--- src/rtl/tick_sched_pkg.sv ---
// Shared types and defaults for the tick scheduler.
// Holds the FSM encodings, default sizes and a pointer-width helper.
package tick_sched_pkg;

  localparam int NREQ_DEF  = 4;
  localparam int BURST_DEF = 3;
  localparam int CW_DEF    = 4;

  typedef logic [1:0] state_t;

  localparam state_t ST_IDLE    = 2'd0;
  localparam state_t ST_ARB     = 2'd1;
  localparam state_t ST_SERVE   = 2'd2;
  localparam state_t ST_RELEASE = 2'd3;

  // A single requester still needs a 1-bit index.
  function automatic int ptr_w(input int n);
    return (n > 1) ? $clog2(n) : 1;
  endfunction

endpackage

--- src/rtl/rr_pick.sv ---
// Round-robin selector: first req bit at or after ptr, wrapping.
// Ports: req, ptr in; one-hot win and its index win_idx out.
module rr_pick
  import tick_sched_pkg::*;
#(
  parameter int NREQ = NREQ_DEF,
  parameter int PW   = ptr_w(NREQ_DEF)
) (
  input  logic [NREQ-1:0] req,
  input  logic [PW-1:0]   ptr,
  output logic [NREQ-1:0] win,
  output logic [PW-1:0]   win_idx
);

  always_comb begin
    logic found;
    int   j;
    win     = '0;
    win_idx = '0;
    found   = 1'b0;
    j       = 0;
    for (int i = 0; i < NREQ; i++) begin
      j = int'(ptr) + i;
      if (j >= NREQ) j = j - NREQ;
      if (!found && req[j]) begin
        found   = 1'b1;
        win[j]  = 1'b1;
        win_idx = PW'(j);
      end
    end
  end

endmodule

--- src/rtl/tick_scheduler.sv ---
// Shares the five-counter tick among NREQ requesters in BURST-tick grants.
// Ports: clock, reset (async, active-low), tick, req in; grant, tick_out,
// ctr_clear, done, busy out. TICK_SCHED_FIXED_PRIO_EN selects fixed
// lowest-index priority instead of round-robin.
module tick_scheduler
  import tick_sched_pkg::*;
#(
  parameter int NREQ  = NREQ_DEF,
  parameter int BURST = BURST_DEF,
  parameter int CW    = CW_DEF
) (
  input  logic            clock,
  input  logic            reset,
  input  logic            tick,
  input  logic [NREQ-1:0] req,
  output logic [NREQ-1:0] grant,
  output logic [NREQ-1:0] tick_out,
  output logic            ctr_clear,
  output logic [NREQ-1:0] done,
  output logic            busy
);

  localparam int            PW   = ptr_w(NREQ);
  localparam logic [CW-1:0] LAST = CW'(BURST - 1);

  state_t          state_q, state_d;
  logic [NREQ-1:0] grant_q, grant_d;
  logic [NREQ-1:0] done_q, done_d;
  logic            clr_q, clr_d;
  logic [CW-1:0]   cnt_q, cnt_d;
  logic [NREQ-1:0] win;
  logic            req_hit;

`ifdef TICK_SCHED_FIXED_PRIO_EN
  // Scan high to low so the lowest requesting bit wins.
  always_comb begin
    win = '0;
    for (int i = NREQ - 1; i >= 0; i--) begin
      if (req[i]) begin
        win    = '0;
        win[i] = 1'b1;
      end
    end
  end
`else
  localparam logic [PW-1:0] IDX_MAX = PW'(NREQ - 1);

  logic [PW-1:0] ptr_q, ptr_d;
  logic [PW-1:0] idx_q, idx_d;
  logic [PW-1:0] win_idx;

  rr_pick #(
    .NREQ(NREQ),
    .PW  (PW)
  ) u_pick (
    .req    (req),
    .ptr    (ptr_q),
    .win    (win),
    .win_idx(win_idx)
  );

  always_comb begin
    idx_d = idx_q;
    ptr_d = ptr_q;
    if (state_q == ST_ARB && |req) idx_d = win_idx;
    if (state_q == ST_RELEASE) begin
      ptr_d = (idx_q == IDX_MAX) ? '0 : idx_q + PW'(1);
    end
  end

  always_ff @(posedge clock or negedge reset) begin
    if (!reset) begin
      ptr_q <= '0;
      idx_q <= '0;
    end else begin
      ptr_q <= ptr_d;
      idx_q <= idx_d;
    end
  end
`endif

  assign req_hit = |(req & grant_q);

  always_comb begin
    state_d = state_q;
    grant_d = grant_q;
    cnt_d   = cnt_q;
    clr_d   = 1'b0;
    done_d  = '0;
    unique case (state_q)
      ST_IDLE: begin
        if (|req) state_d = ST_ARB;
      end
      ST_ARB: begin
        if (|req) begin
          grant_d = win;
          cnt_d   = '0;
          clr_d   = 1'b1;
          state_d = ST_SERVE;
        end else begin
          state_d = ST_IDLE;
        end
      end
      ST_SERVE: begin
        // Abort wins over a same-cycle tick; that tick is
        // still forwarded combinationally but ends nothing.
        if (!req_hit) begin
          grant_d = '0;
          state_d = ST_RELEASE;
        end else if (tick) begin
          cnt_d = cnt_q + CW'(1);
          if (cnt_q == LAST) begin
            done_d  = grant_q;
            grant_d = '0;
            state_d = ST_RELEASE;
          end
        end
      end
      ST_RELEASE: begin
        grant_d = '0;
        state_d = (|req) ? ST_ARB : ST_IDLE;
      end
      default: begin
        grant_d = '0;
        state_d = ST_IDLE;
      end
    endcase
  end

  always_ff @(posedge clock or negedge reset) begin
    if (!reset) begin
      state_q <= ST_IDLE;
      grant_q <= '0;
      cnt_q   <= '0;
      clr_q   <= 1'b0;
      done_q  <= '0;
    end else begin
      state_q <= state_d;
      grant_q <= grant_d;
      cnt_q   <= cnt_d;
      clr_q   <= clr_d;
      done_q  <= done_d;
    end
  end

  assign grant     = grant_q;
  assign done      = done_q;
  assign ctr_clear = clr_q;
  assign busy      = (state_q != ST_IDLE);
  assign tick_out  = (state_q == ST_SERVE) ?
                     (grant_q & {NREQ{tick}}) : '0;

endmodule

--- config.mk ---
export PLATFORM = asap7
export DESIGN_NAME = tick_scheduler
export DESIGN_NICKNAME = d
export VERILOG_FILES = /design/src/rtl/tick_sched_pkg.sv /design/src/rtl/rr_pick.sv /design/src/rtl/tick_scheduler.sv
export SDC_FILE = /design/constraint.sdc
export NUM_CORES = 1
export LEC_CHECK = 0
export BUFFER_PORTS_ARGS = -buffer_cell BUFx2_ASAP7_75t_R
export CELL_PAD_IN_SITES_DETAIL_PLACEMENT = 0
export CELL_PAD_IN_SITES_GLOBAL_PLACEMENT = 1
export CORE_MARGIN = 1.2
export CORE_UTILIZATION = 41
export CORNER = BC
export CTS_BUF_LIST = BUFx8_ASAP7_75t_R BUFx16f_ASAP7_75t_R
export CTS_CLUSTER_DIAMETER = 15
export CTS_CLUSTER_SIZE = 14
export DETAILED_ROUTE_END_ITERATION = 8
export GPL_ROUTABILITY_DRIVEN = 0
export PLACE_DENSITY_LB_ADDON = 0.25
export SLEW_MARGIN = 25
export SYNTH_ARGS = -nofsm -noshare
export SYNTH_HDL_FRONTEND = slang
export SYNTH_HIERARCHICAL = 1
export SYNTH_MINIMUM_KEEP_SIZE = 0
export SYNTH_SLANG_ARGS = --single-unit
--- constraint.sdc ---
# times in ps, capacitances in fF
create_clock -name clock -period 170 [get_ports clock]
set_input_delay 34 -clock clock [delete_from_list [all_inputs] [get_ports clock]]
set_output_delay 34 -clock clock [all_outputs]
set_load 2 [all_outputs]
==> impl_metrics.sql, run 1 <==
INSERT INTO impl_metrics (metric_group, metric, value, unit) VALUES
('worst_setup_path', 'critical_path.cell_chain', 'INVx4 -> OR3x1 -> BUFx3 -> NOR2x1 -> BUFx3', ''),
('clock_network', 'clk_latency', '34', 'ps'),
('placement', 'port_buffers', '20', ''),
('worst_setup_path', 'category_of_the_most_critical_setup_path', 'reg2out', ''),
('clock_network', 'ctsHtreeMaxLevel', '1', ''),
('pwr', 'ir_worst_vdd', '9980', 'uV'),
('worst_setup_path', 'setup.worst_path.start_class', 'register', ''),
('cells_and_area', 'final-instance-count-excl-fill', '237', ''),
('clock_network', 'cts-hold-fix-buffers', '0', ''),
('worst_setup_path', 'worst-endpoint-arrival', '160', 'ps'),
('synth', 'postSynthAreaPerCell', '0.136', 'sq um'),
('routing', 'drt_first_pass_iters', '2', ''),
('cells_and_area', 'final_layout_size_suffix_gt1_share', '39.3', '%'),
('sta', 'final_period_minus_worst_setup_slack', '194', 'ps'),
('synth', 'synth-warning-count', '33', ''),
('synth', 'synthDistinctLibCells', '35', ''),
('worst_setup_path', 'worst_setup_path_end_kind', 'primary output', ''),
('worst_setup_path', 'timing.critical_path.mode_cell', 'BUFx3', ''),
('floorplanning', 'core_region_area', '40.6', 'sq um'),
('floorplanning', 'die_x', '9.01', 'microns'),
('pwr', 'power_frac_seq', '26.1', '%'),
('clock_network', 'tritoncts_clock_tree', 'done', ''),
('cells_and_area', 'finish.net_count', '199', ''),
('routing', 'via_count', '1453', ''),
('run_status', 'outcome', 'complete, but fails checks', ''),
('worst_setup_path', 'reg2reg_slack', '-2', 'ps'),
('worst_hold_path', 'hold_class', 'in2async', ''),
('floorplanning', 'floorplan.die_area', '81.2', 'sq um'),
('global_route', 'groute.usage.overall', '5.96', '%'),
('placement', 'dpl.cell_count', '230', ''),
('cells_and_area', 'fillerInstances', '243', ''),
('cells_and_area', 'num_antenna_cells', '0', ''),
('global_route', 'grt_start_max_net_pins', '20', ''),
('run_status', 'failed_checks', 'setup timing', ''),
('job', 'maxcap_violations', '0', ''),
('worst_setup_path', 'critPathMaxStageDelay', '50', 'ps'),
('worst_setup_path', 'worst-path-max-fanout', '4', ''),
('global_route', 'grt_pass1_wl', '603', 'microns'),
('cells_and_area', 'layout.cells.most_common', 'BUFx3', ''),
('sta', 'finClkSkew', '1.45', 'ps'),
('cells_and_area', 'most-common-layout-cells', 'BUFx3 (22), DFFASRHQNx1 (19), TIEHIx1 (19)', ''),
('routing', 'drt_first_iter_violations', '8', ''),
('floorplanning', 'start_util', '44.2', '%'),
('clock_network', 'cts-root-buf', 'BUFx8', ''),
('synth', 'post_synth_instance_area', '17.9', 'sq um'),
('sta', 'report.final.hold_viol_count', '0', ''),
('routing', 'drc_errors', '0', ''),
('pwr', 'power-per-cell-area', '42700', 'nW/um^2'),
('sta', 'final_clock_period_utilization_by_the_worst_path', '114', '%'),
('floorplanning', 'io-pin-count', '21', ''),
('synth', 'post_synth_inst_count', '132', ''),
('routing', 'detail_route.vias_per_cell', '6.13', ''),
('placement', 'instance_area_at_placement', '22.6', 'sq um'),
('routing', 'route.detailed.wl_per_inst', '1.56', 'microns'),
('global_route', 'overall_overflow_remaining_after_global_route', '0', ''),
('sta', 'final-setup-viol-count', '6', ''),
('sta', 'timing.final.max_slew_violations', '0', ''),
('sta', 'final.setup.worst_slack', '-23.6', 'ps'),
('cells_and_area', 'final_cell_area', '23.4', 'sq um'),
('synth', 'seq_area_frac_synth', '40.2', '%'),
('sta', 'fin_setup_tns', '-96.8', 'ps'),
('sta', 'worst_slew_slack_as_a_fraction_of_its_limit', '80.9', '%'),
('pwr', 'comb_power_share', '60.3', '%'),
('clock_network', 'ctsLongestPathBuffers', '2', ''),
('routing', 'route.final.wire_length', '370', 'microns'),
('pwr', 'cell_internal_pwr', '0.000590', 'W'),
('clock_network', 'cts-buffers-inserted', '3', ''),
('pwr', 'clkPwrFrac', '13.6', '%'),
('sta', 'clock.fmax', '5.17', 'GHz'),
('synth', 'yosys_register_bits', '19', ''),
('floorplanning', 'die_h', '9.01', 'microns');
[cell usage after synthesis]
cell type	number	share of area, %
DFFASRHQNx1	19	40
INVx1	17	4.1
AND3x1	15	7.3
AO21x1	15	7.3
NOR2x1	6	2.9
INVx2	5	1.6
OA211x2	5	3.3
AO22x1	4	2.9
AOI21x1	4	2.6
AOI22x1	4	3.3
NAND2x1	4	2.0
OA21x2	4	2.3
AND2x2	2	0.98
AO221x1	2	1.6
BUFx6f	2	1.6
INVx4	2	0.98
OR2x2	2	0.98
OR3x1	2	0.98
OR3x2	2	1.1
AND4x1	1	0.57
AND4x2	1	0.65
AO21x2	1	0.57
AO22x2	1	0.81
AO32x1	1	0.65
AOI221x1	1	1.1
BUFx12f	1	1.5
BUFx4f	1	0.65
INVx8	1	0.81
NAND2x2	1	0.81
OAI21x1	1	0.65
OAI22x1	1	0.81
OR2x4	1	0.65
OR4x1	1	0.57
TIEHIx1	1	0.24
XOR2x2	1	0.89
[worst max-delay path: cells and delay by family (launching register included)]
family | cells | cell delay [ps]
buffers and inverters | 3 | 41
AND/OR/NAND/NOR | 2 | 34
flip-flops | 1 | 50
[area by class of cell]
cell class	count	area, sq um	share of cell area [%]
tap	46	1.34	5.72
sequential	19	7.20	30.7
clock inverter	1	0.0437	0.187
inverter	25	1.37	5.85
clock buffer	3	0.525	2.24
multi-input combinational	83	8.68	37.0
tie	19	0.831	3.54
timing repair buffer	41	3.46	14.7
[cell families after synthesis]
family                 share of synthesized area, %
XOR/XNOR                                      0.894
flip-flops                                     40.2
AND/OR/NAND/NOR                                19.5
other                                         0.244
AO/OA/AOI/OAI                                  27.9
buffers and inverters                          11.3
[registers in the layout (all words and copies together), names as in the netlist]
| signal | cells |
|---|---|
| grant | 4 |
| ptr_q | 2 |
| done | 4 |
| state_q | 2 |
| cnt_q | 4 |
| ctr_clear | 1 |
| idx_q | 2 |
[routing by layer]
| layer | vias up | track usage (%) | wire length, microns |
|---|---|---|---|
| M6 | 0 | 0 | 0 |
| M1 | 556 | - | - |
| M3 | 68 | 13.7 | 208 |
| M5 | 0 | 2.59 | 14 |
| M2 | 813 | 10.8 | 124 |
| M4 | 16 | 1.76 | 23 |
| M7 | - | 0 | 0 |
[worst paths after layout]
kind	start	endpoint	cells after the start
min in group clock	tick	grant[1]$_DFFE_PN0P_	3
setup reg to reg	ptr_q[1]$_DFFE_PN0P_	grant[0]$_DFFE_PN0P_	8
setup / recovery	state_q[0]$_DFFE_PN0P_	tick_out[1]	5
hold reg to reg	ptr_q[0]$_DFFE_PN0P_	ptr_q[0]$_DFFE_PN0P_	2
hold / removal	reset	cnt_q[1]$_DFFE_PN0P_	1
max in group asynchronous	reset	grant[1]$_DFFE_PN0P_	1
[per-stage QoR]
stage	total power [W]	setup WS [ps]	hold WS, ps	utilization, %
floorplan	0.000728	-5.53	17.1	-
global placement	0.000834	3.52	43.2	55.6
detailed placement	0.000843	2.38	43.3	55.6
CTS	0.000989	-24.4	8.22	57.3
global route	0.00104	-28.6	8.33	57.8
finish	0.00100	-23.6	7.72	57.8
[power groups by stage]
| stage | Sequential [W] | Combinational, W | Clock [W] |
|---|---|---|---|
| 3_5_place_dp | 0.000265 | 0.000578 | 0 |
| 6_report | 0.000262 | 0.000604 | 0.000136 |
| 3_3_place_gp | 0.000264 | 0.000570 | 0 |
| 2_1_floorplan | 0.000272 | 0.000456 | 0 |
| 4_1_cts | 0.000262 | 0.000590 | 0.000137 |
| 5_1_grt | 0.000264 | 0.000631 | 0.000144 |
[what timing repair did]
action                                  in CTS  in global routing
gates resized for setup                      4                  1
setup buffers                                1                  1
endpoints found under the setup margin       4                  6
gates cloned                                 0                  1
pin swaps                                    1                  3
No activity file was read; power rests on OpenSTA's default activity.
==> inputs of run 2 (changes only) <==
- ABC_AREA: default -> 1
- CORE_UTILIZATION: 41 -> 42
==> run 2 against run 1 <==
  * Synthesized area increased by 47%
  * Global-route usage decreased by 0.21 points
  * Die area increased by 31%
  * Wire length increased by 29%
  * Cell count increased by 52%
  * The flow still finishes with violations (setup timing)
  * Combinational power increased by 140%
  * First-iteration DRC count increased by 75%
  * Clock skew increased by 0.15 ps
  * Clock power increased by 4%
==> impl_metrics.sql, run 2 <==
INSERT INTO impl_metrics (metric_group, metric, value, unit) VALUES
('global_route', 'grt_pass1_wl', '824', 'microns'),
('synth', 'yosys.area.top_type_share', '27.4', '%'),
('routing', 'drc_errors', '0', ''),
('sta', 'clock.fmax', '4.75', 'GHz'),
('synth', 'seq_area_frac_synth', '27.4', '%'),
('synth', 'yosys_most_used_dff', 'DFFASRHQNx1', ''),
('placement', 'place.detailed.hpwl', '407', 'microns'),
('placement', 'port_buffers', '20', ''),
('sta', 'final_clock_period_utilization_by_the_worst_path', '124', '%'),
('synth', 'postSynth.asyncResetShare', '100', '%'),
('sta', 'timing.final.max_slew_violations', '0', ''),
('cells_and_area', 'final_layout_size_suffix_gt1_share', '38.7', '%'),
('clock_network', 'ctsHtreeMaxLevel', '1', ''),
('global_route', 'grt_start_max_net_pins', '20', ''),
('cells_and_area', 'layout.area.seq', '7.20', 'sq um'),
('floorplanning', 'start_util', '44.5', '%'),
('cells_and_area', 'num_antenna_cells', '0', ''),
('routing', 'detail_route.vias_per_cell', '5.32', ''),
('sta', 'rsz_0062_raised_after_global_routing', 'true', ''),
('clock_network', 'ctsLongestPathBuffers', '2', ''),
('pwr', 'power_consumption', '0.00183', 'W'),
('routing', 'via_count', '1922', ''),
('cells_and_area', 'final-instance-count-excl-fill', '361', ''),
('job', 'maxcap_violations', '0', ''),
('cells_and_area', 'layout.cells.most_common', 'BUFx3', ''),
('synth', 'synth_comb_area_leader', 'simple AND/OR/NAND/NOR gates', ''),
('synth', 'post_synth_inst_count', '214', ''),
('cells_and_area', 'finish.net_count', '313', ''),
('routing', 'drt_first_iter_violations', '14', ''),
('worst_setup_path', 'worst-path-max-fanout', '6', ''),
('synth', 'simple_gate_portion_of_the_synthesized_area', '44.9', '%'),
('global_route', 'grt_pass1_vias', '1834', ''),
('clock_network', 'cts-root-buf', 'BUFx8', ''),
('cells_and_area', 'layout-area-overhead-vs-synth', '34.0', '%'),
('floorplanning', 'die_h', '10.3', 'microns'),
('worst_setup_path', 'category_of_the_most_critical_setup_path', 'reg2reg', ''),
('cells_and_area', 'fillerInstances', '349', ''),
('worst_setup_path', 'r2r-end', 'grant[3]$_DFFE_PN0P_', ''),
('routing', 'm3_wirelength', '247', 'microns'),
('clock_network', 'clk_latency', '34', 'ps'),
('worst_setup_path', 'reg2reg_slack', '-40', 'ps'),
('routing', 'route.layer.m2.wl', '191', 'microns'),
('floorplanning', 'floorplan.die_area', '106', 'sq um'),
('run_status', 'outcome', 'complete, but fails checks', ''),
('run_status', 'failed_checks', 'setup timing', ''),
('cells_and_area', 'multi_input_comb_area', '16.8', 'sq um'),
('placement', 'dpl.cell_count', '346', ''),
('routing', 'route.final.wire_length', '478', 'microns'),
('worst_setup_path', 'crit_required', '191', 'ps'),
('routing', 'route.detailed.wl_per_inst', '1.32', 'microns'),
('global_route', 'groute.usage.overall', '5.75', '%'),
('worst_setup_path', 'rr_worst_depth', '11', ''),
('synth', 'synth-warning-count', '33', ''),
('sta', 'worst_slew_slack_as_a_fraction_of_its_limit', '78.4', '%'),
('clock_network', 'tritoncts_clock_tree', 'done', ''),
('synth', 'compound_gate_fraction_of_synth_area', '15.5', '%'),
('worst_setup_path', 'critical_path.reg2reg.startpoint', 'ptr_q[0]$_DFFE_PN0P_', ''),
('worst_setup_path', 'setup.worst_path.start_class', 'register', ''),
('synth', 'synth_adder_area_share', '0', '%'),
('pwr', 'ir_worst_vdd', '11000', 'uV'),
('routing', 'detailroute.wirelength.m4', '25', 'microns'),
('worst_setup_path', 'worst-endpoint-arrival', '231', 'ps'),
('clock_network', 'cts-hold-fix-buffers', '0', ''),
('pwr', 'power-per-cell-area', '51800', 'nW/um^2'),
('synth', 'synthDistinctLibCells', '26', ''),
('floorplanning', 'die_x', '10.3', 'microns'),
('sta', 'finClkSkew', '1.60', 'ps'),
('cells_and_area', 'most-common-layout-cells', 'BUFx3 (51), NAND2x1 (43), NOR2x1 (27)', ''),
('sta', 'final.setup.worst_slack', '-40.4', 'ps'),
('synth', 'parity_gate_share_of_the_synthesized_area_counting_xor_and_xnor_cells', '2.49', '%'),
('clock_network', 'path_clk_slew', '12', 'ps'),
('worst_hold_path', 'hold_class', 'in2async', ''),
('synth', 'post_synth_instance_area', '26.3', 'sq um'),
('clock_network', 'cts_num_sinks', '19', ''),
('synth', 'synth_area_leaders', 'DFFASRHQNx1 (27%), NAND2x1 (16%), NOR2x1 (9.0%), NAND3x1 (7.3%), OAI21x1 (6.2%)', ''),
('sta', 'fin_worst_hold_slack', '4.48', 'ps'),
('routing', 'uppermost_layer_routed', 'M5', ''),
('synth', 'postSynthAreaPerCell', '0.123', 'sq um'),
('floorplanning', 'io-pin-count', '21', ''),
('clock_network', 'cts-buffers-inserted', '3', ''),
('synth', 'synth_common_cells', 'NAND2x1 (48), NOR2x1 (27), INVx1 (26), DFFASRHQNx1 (19), OAI21x1 (14)', ''),
('floorplanning', 'fp-row-count', '28', ''),
('global_route', 'overall_overflow_remaining_after_global_route', '0', ''),
('sta', 'worst_slew_pin_slew', '69.0', 'ps'),
('worst_setup_path', 'worst_setup_path_end_kind', 'register', ''),
('sta', 'final_period_minus_worst_setup_slack', '210', 'ps'),
('routing', 'antenna_left', '0', ''),
('routing', 'drt_first_pass_iters', '2', ''),
('floorplanning', 'core_region_area', '59.2', 'sq um'),
('synth', 'synth_top_cell_by_area', 'DFFASRHQNx1', ''),
('synth', 'most_common_cell_in_the_netlist', 'NAND2x1', ''),
('sta', 'report.final.hold_viol_count', '0', ''),
('synth', 'yosys_register_bits', '19', ''),
('sta', 'final-setup-viol-count', '12', ''),
('pwr', 'static-leakage-power', '20.7', 'nW');
run 2: cell types whose count changed after synthesis, moves of 9 or more:
cell / before / now
NAND2x1: 4 / 48
NOR2x1: 6 / 27
OAI21x1: 1 / 14
NAND3x1: 0 / 12
INVx1: 17 / 26
run 2: power by group:
group / switching (W) / leakage [nW] / internal [W] / total (W)
registers: 0.0000367 / 2.04 / 0.000207 / 0.000243
logic: 0.000797 / 18.2 / 0.000645 / 0.00144
clock network: 0.0000587 / 0.489 / 0.0000820 / 0.000141
run 2: worst max-delay path by stage:
stage                               from              endpoint  cells past startpoint  slack, ps
floorplan           ptr_q[0]$_DFFE_PN0P_  grant[3]$_DFFE_PN0P_                     13        -36
global route        ptr_q[0]$_DFFE_PN0P_  grant[3]$_DFFE_PN0P_                     11        -47
CTS                 ptr_q[0]$_DFFE_PN0P_  grant[3]$_DFFE_PN0P_                     11        -39
detailed placement  ptr_q[0]$_DFFE_PN0P_  grant[1]$_DFFE_PN0P_                     12        -42
finish              ptr_q[0]$_DFFE_PN0P_  grant[3]$_DFFE_PN0P_                     11        -40
global placement    ptr_q[0]$_DFFE_PN0P_  grant[1]$_DFFE_PN0P_                     12        -41
run 2: through the flow:
| step | utilization, % | area [sq um] | TNS [ps] | setup slack (ps) |
|---|---|---|---|---|
| 6_report | 59.6 | 35.3 | -278 | -40.4 |
| 2_1_floorplan | - | 27.3 | -199 | -35.5 |
| 3_5_place_dp | 56.4 | 33.4 | -231 | -41.8 |
| 5_1_grt | 59.6 | 35.3 | -359 | -47.1 |
| 3_3_place_gp | 56.4 | 33.4 | -220 | -40.5 |
| 4_1_cts | 58.7 | 34.7 | -280 | -39.4 |
run 2: kinds of logic (layout without fill, tap and decap cells):
family | after synthesis | after routing
and+or+nand+nor | 117 | 117
DFF | 19 | 19
xor gates and xnor gates | 4 | 4
other | 1 | 19
buffers and inverters | 37 | 110
AOI/OAI and AO/OA | 36 | 36
run 2: layout make-up:
cell class | instances | area share, %
inverter | 32 | 4.67
clock buffer | 3 | 1.49
tie | 19 | 2.36
multi-input combinational | 157 | 47.7
clock inverter | 1 | 0.165
tap | 56 | 4.63
sequential | 19 | 20.4
timing repair buffer | 74 | 18.6
run 2: critical path: stages (launching register included):
cell         delay (ps)
DFFASRHQNx1          42
INVx2                12
BUFx6f               16
XOR2x1               20
OAI21x1              15
NAND2x2              19
BUFx6f               19
NAND3x1               8
NAND3x1              13
AND2x2               16
NAND2x1               7
NAND2x1               8
run 2: repair_timing:
item,4_1_cts,5_1_grt
pin swaps,3,3
setup buffers,5,5
hold endpoints to repair,0,0
gates resized for setup,9,4
cloned,1,0
endpoints found under the setup margin,10,16
run 2: per-layer routing:
| layer | up-vias | global-route usage, % |
|---|---|---|
| M7 | - | 0 |
| M4 | 11 | 1.04 |
| M3 | 63 | 12.2 |
| M2 | 1024 | 12.6 |
| M6 | 0 | 0 |
| M5 | 0 | 1.81 |
| M1 | 824 | - |
==> inputs of run 3 (changes only) <==
- CORE_UTILIZATION: 42 -> 50
- clock period: 170 -> 270 ps (I/O delays scaled with it)
==> run 3 against run 2 <==
  * The flow now finishes without violations
  * Wire length is 12% lower
  * Power shrank 50%
  * Via count is 11% lower
==> impl_metrics.sql, run 3 (synthesized netlist as in run 2, its figures left out) <==
INSERT INTO impl_metrics (metric_group, metric, value, unit) VALUES
('run_status', 'outcome', 'finished clean', ''),
('cells_and_area', 'final-instance-count-excl-fill', '304', ''),
('clock_network', 'path_clk_slew', '11', 'ps'),
('cells_and_area', 'final_layout_size_suffix_gt1_share', '21.8', '%'),
('sta', 'final_period_minus_worst_setup_slack', '250', 'ps'),
('floorplanning', 'io-pin-count', '21', ''),
('sta', 'finClkSkew', '1.41', 'ps'),
('clock_network', 'clk_latency', '34', 'ps'),
('worst_setup_path', 'cp_top_family', 'simple AND/OR/NAND/NOR gates', ''),
('global_route', 'grt_pass1_vias', '1669', ''),
('floorplanning', 'die_h', '9.65', 'microns'),
('worst_setup_path', 'worstPathBufferInverterCount', '1', ''),
('worst_setup_path', 'cpMaxStageDelayCell', 'DFFASRHQNx1', ''),
('sta', 'worst_slew_pin_slew', '66.9', 'ps'),
('cells_and_area', 'fillerInstances', '319', ''),
('routing', 'detail_route.vias_per_cell', '5.63', ''),
('clock_network', 'cts_num_sinks', '19', ''),
('worst_setup_path', 'setup.worst_path.start_class', 'register', ''),
('routing', 'route.detailed.wl_per_inst', '1.38', 'microns'),
('cells_and_area', 'layout-area-overhead-vs-synth', '13.4', '%'),
('worst_hold_path', 'hold_class', 'in2async', ''),
('floorplanning', 'floorplan.die_area', '93.2', 'sq um'),
('clock_network', 'cts-buffers-inserted', '3', ''),
('pwr', 'power-per-cell-area', '30400', 'nW/um^2'),
('clock_network', 'ctsHtreeMaxLevel', '1', ''),
('global_route', 'overall_overflow_remaining_after_global_route', '0', ''),
('worst_setup_path', 'critPathMaxStageDelay', '65', 'ps'),
('sta', 'final_clock_period_utilization_by_the_worst_path', '92.7', '%'),
('clock_network', 'cts_setup_buffers', '0', ''),
('worst_setup_path', 'crit_required', '216', 'ps'),
('routing', 'route.final.wire_length', '421', 'microns'),
('pwr', 'static-leakage-power', '15.8', 'nW'),
('global_route', 'grt_pass1_wl', '741', 'microns'),
('routing', 'antenna_left', '0', ''),
('floorplanning', 'fp-row-count', '26', ''),
('clock_network', 'tritoncts_clock_tree', 'done', ''),
('clock_network', 'post_cts_resize_count', '0', ''),
('placement', 'port_buffers', '20', ''),
('placement', 'place.detailed.hpwl', '338', 'microns'),
('sta', 'timing.final.max_slew_violations', '0', ''),
('clock_network', 'ctsLongestPathBuffers', '2', ''),
('sta', 'report.final.hold_viol_count', '0', ''),
('worst_setup_path', 'worst-path-max-fanout', '9', ''),
('sta', 'final-setup-viol-count', '0', ''),
('cells_and_area', 'layout.cells.most_common', 'NAND2x1', ''),
('routing', 'via_count', '1712', ''),
('floorplanning', 'die_x', '9.65', 'microns'),
('job', 'maxcap_violations', '0', ''),
('global_route', 'groute.usage.overall', '6.19', '%'),
('clock_network', 'cts-hold-fix-buffers', '0', ''),
('cells_and_area', 'num_antenna_cells', '0', ''),
('floorplanning', 'start_util', '52.2', '%'),
('sta', 'clock.fmax', '3.99', 'GHz'),
('placement', 'dpl.cell_count', '300', ''),
('sta', 'fin_setup_tns', '0', 'ps'),
('sta', 'rsz_0062_raised_after_global_routing', 'false', ''),
('sta', 'worst_slew_slack_as_a_fraction_of_its_limit', '79.1', '%'),
('routing', 'drc_errors', '0', ''),
('cells_and_area', 'finish.net_count', '260', ''),
('clock_network', 'cts-root-buf', 'BUFx8', ''),
('worst_setup_path', 'worst_setup_path_end_kind', 'primary output', ''),
('worst_setup_path', 'critical_path.cell_chain', 'NOR2x2 -> NAND2x1 -> NOR2x1 -> BUFx2', ''),
('routing', 'drt_first_iter_violations', '41', ''),
('routing', 'drt_first_pass_iters', '2', ''),
('worst_setup_path', 'worst-endpoint-arrival', '196', 'ps'),
('worst_setup_path', 'category_of_the_most_critical_setup_path', 'reg2out', ''),
('cells_and_area', 'final_cell_area', '29.8', 'sq um'),
('placement', 'instance_area_at_placement', '29.3', 'sq um'),
('floorplanning', 'core_region_area', '50.4', 'sq um'),
('global_route', 'grt_start_max_net_pins', '20', ''),
('pwr', 'ir_worst_vdd', '5230', 'uV'),
('cells_and_area', 'most-common-layout-cells', 'NAND2x1 (48), INVx1 (27), NOR2x1 (27)', '');
run 3: path summary, 6_finish.rpt:
check / end / slack (ps) / from / cells past startpoint
setup reg to reg: grant[3]$_DFFE_PN0P_ / 34 / ptr_q[1]$_DFFE_PN0P_ / 10
hold reg to reg: cnt_q[3]$_DFFE_PN0P_ / 53 / cnt_q[3]$_DFFE_PN0P_ / 3
setup / recovery: tick_out[2] / 20 / state_q[1]$_DFFE_PN0P_ / 4
min in group clock: cnt_q[3]$_DFFE_PN0P_ / 53 / cnt_q[3]$_DFFE_PN0P_ / 3
max in group asynchronous: done[3]$_DFF_PN0_ / 229 / reset / 1
hold / removal: cnt_q[1]$_DFFE_PN0P_ / 28 / reset / 1
run 3: final cells by class:
| class | count | area (sq um) | share of cell area (%) |
|---|---|---|---|
| clock buffer | 3 | 0.525 | 1.76 |
| clock inverter | 1 | 0.0437 | 0.147 |
| inverter | 32 | 1.57 | 5.28 |
| multi-input combinational | 157 | 16.5 | 55.4 |
| sequential | 19 | 7.20 | 24.1 |
| tap | 52 | 1.52 | 5.08 |
| tie | 19 | 0.831 | 2.79 |
| timing repair buffer | 21 | 1.60 | 5.38 |
run 3: per-stage QoR:
stage | power, W | util, % | hold WS [ps] | setup WS (ps)
3_5_place_dp | 0.000823 | 58.0 | 53.0 | 36.3
6_report | 0.000906 | 59.2 | 27.5 | 19.7
5_1_grt | 0.000949 | 59.2 | 28.0 | 11.2
3_3_place_gp | 0.000822 | 58.0 | 52.6 | 38.4
4_1_cts | 0.000910 | 59.2 | 28.7 | 18.9
2_1_floorplan | 0.000816 | - | 37.1 | 61.3
run 3: worst reg2reg max path, delay by kind of cell (launching register included):
kind / cells / stage delay [ps]
AOI/OAI and AO/OA: 2 / 34
xor gates and xnor gates: 1 / 39
buffers and inverters: 1 / 32
DFF: 1 / 38
and+or+nand+nor: 6 / 80
run 3: report_power, final:
part | switching [W] | leakage, nW | internal [W]
combinational | 0.000430 | 13.3 | 0.000224
sequential | 0.0000351 | 2.04 | 0.000130
clock | 0.0000354 | 0.473 | 0.0000513
run 3: routing by layer:
metal | routed length, microns | global-route usage (%) | vias up
M7 | 0 | 0 | -
M6 | 0 | 0 | 0
M5 | 16 | 2.20 | 0
M4 | 21 | 1.13 | 15
M3 | 221 | 13.3 | 48
M2 | 162 | 13.2 | 930
M1 | - | - | 719
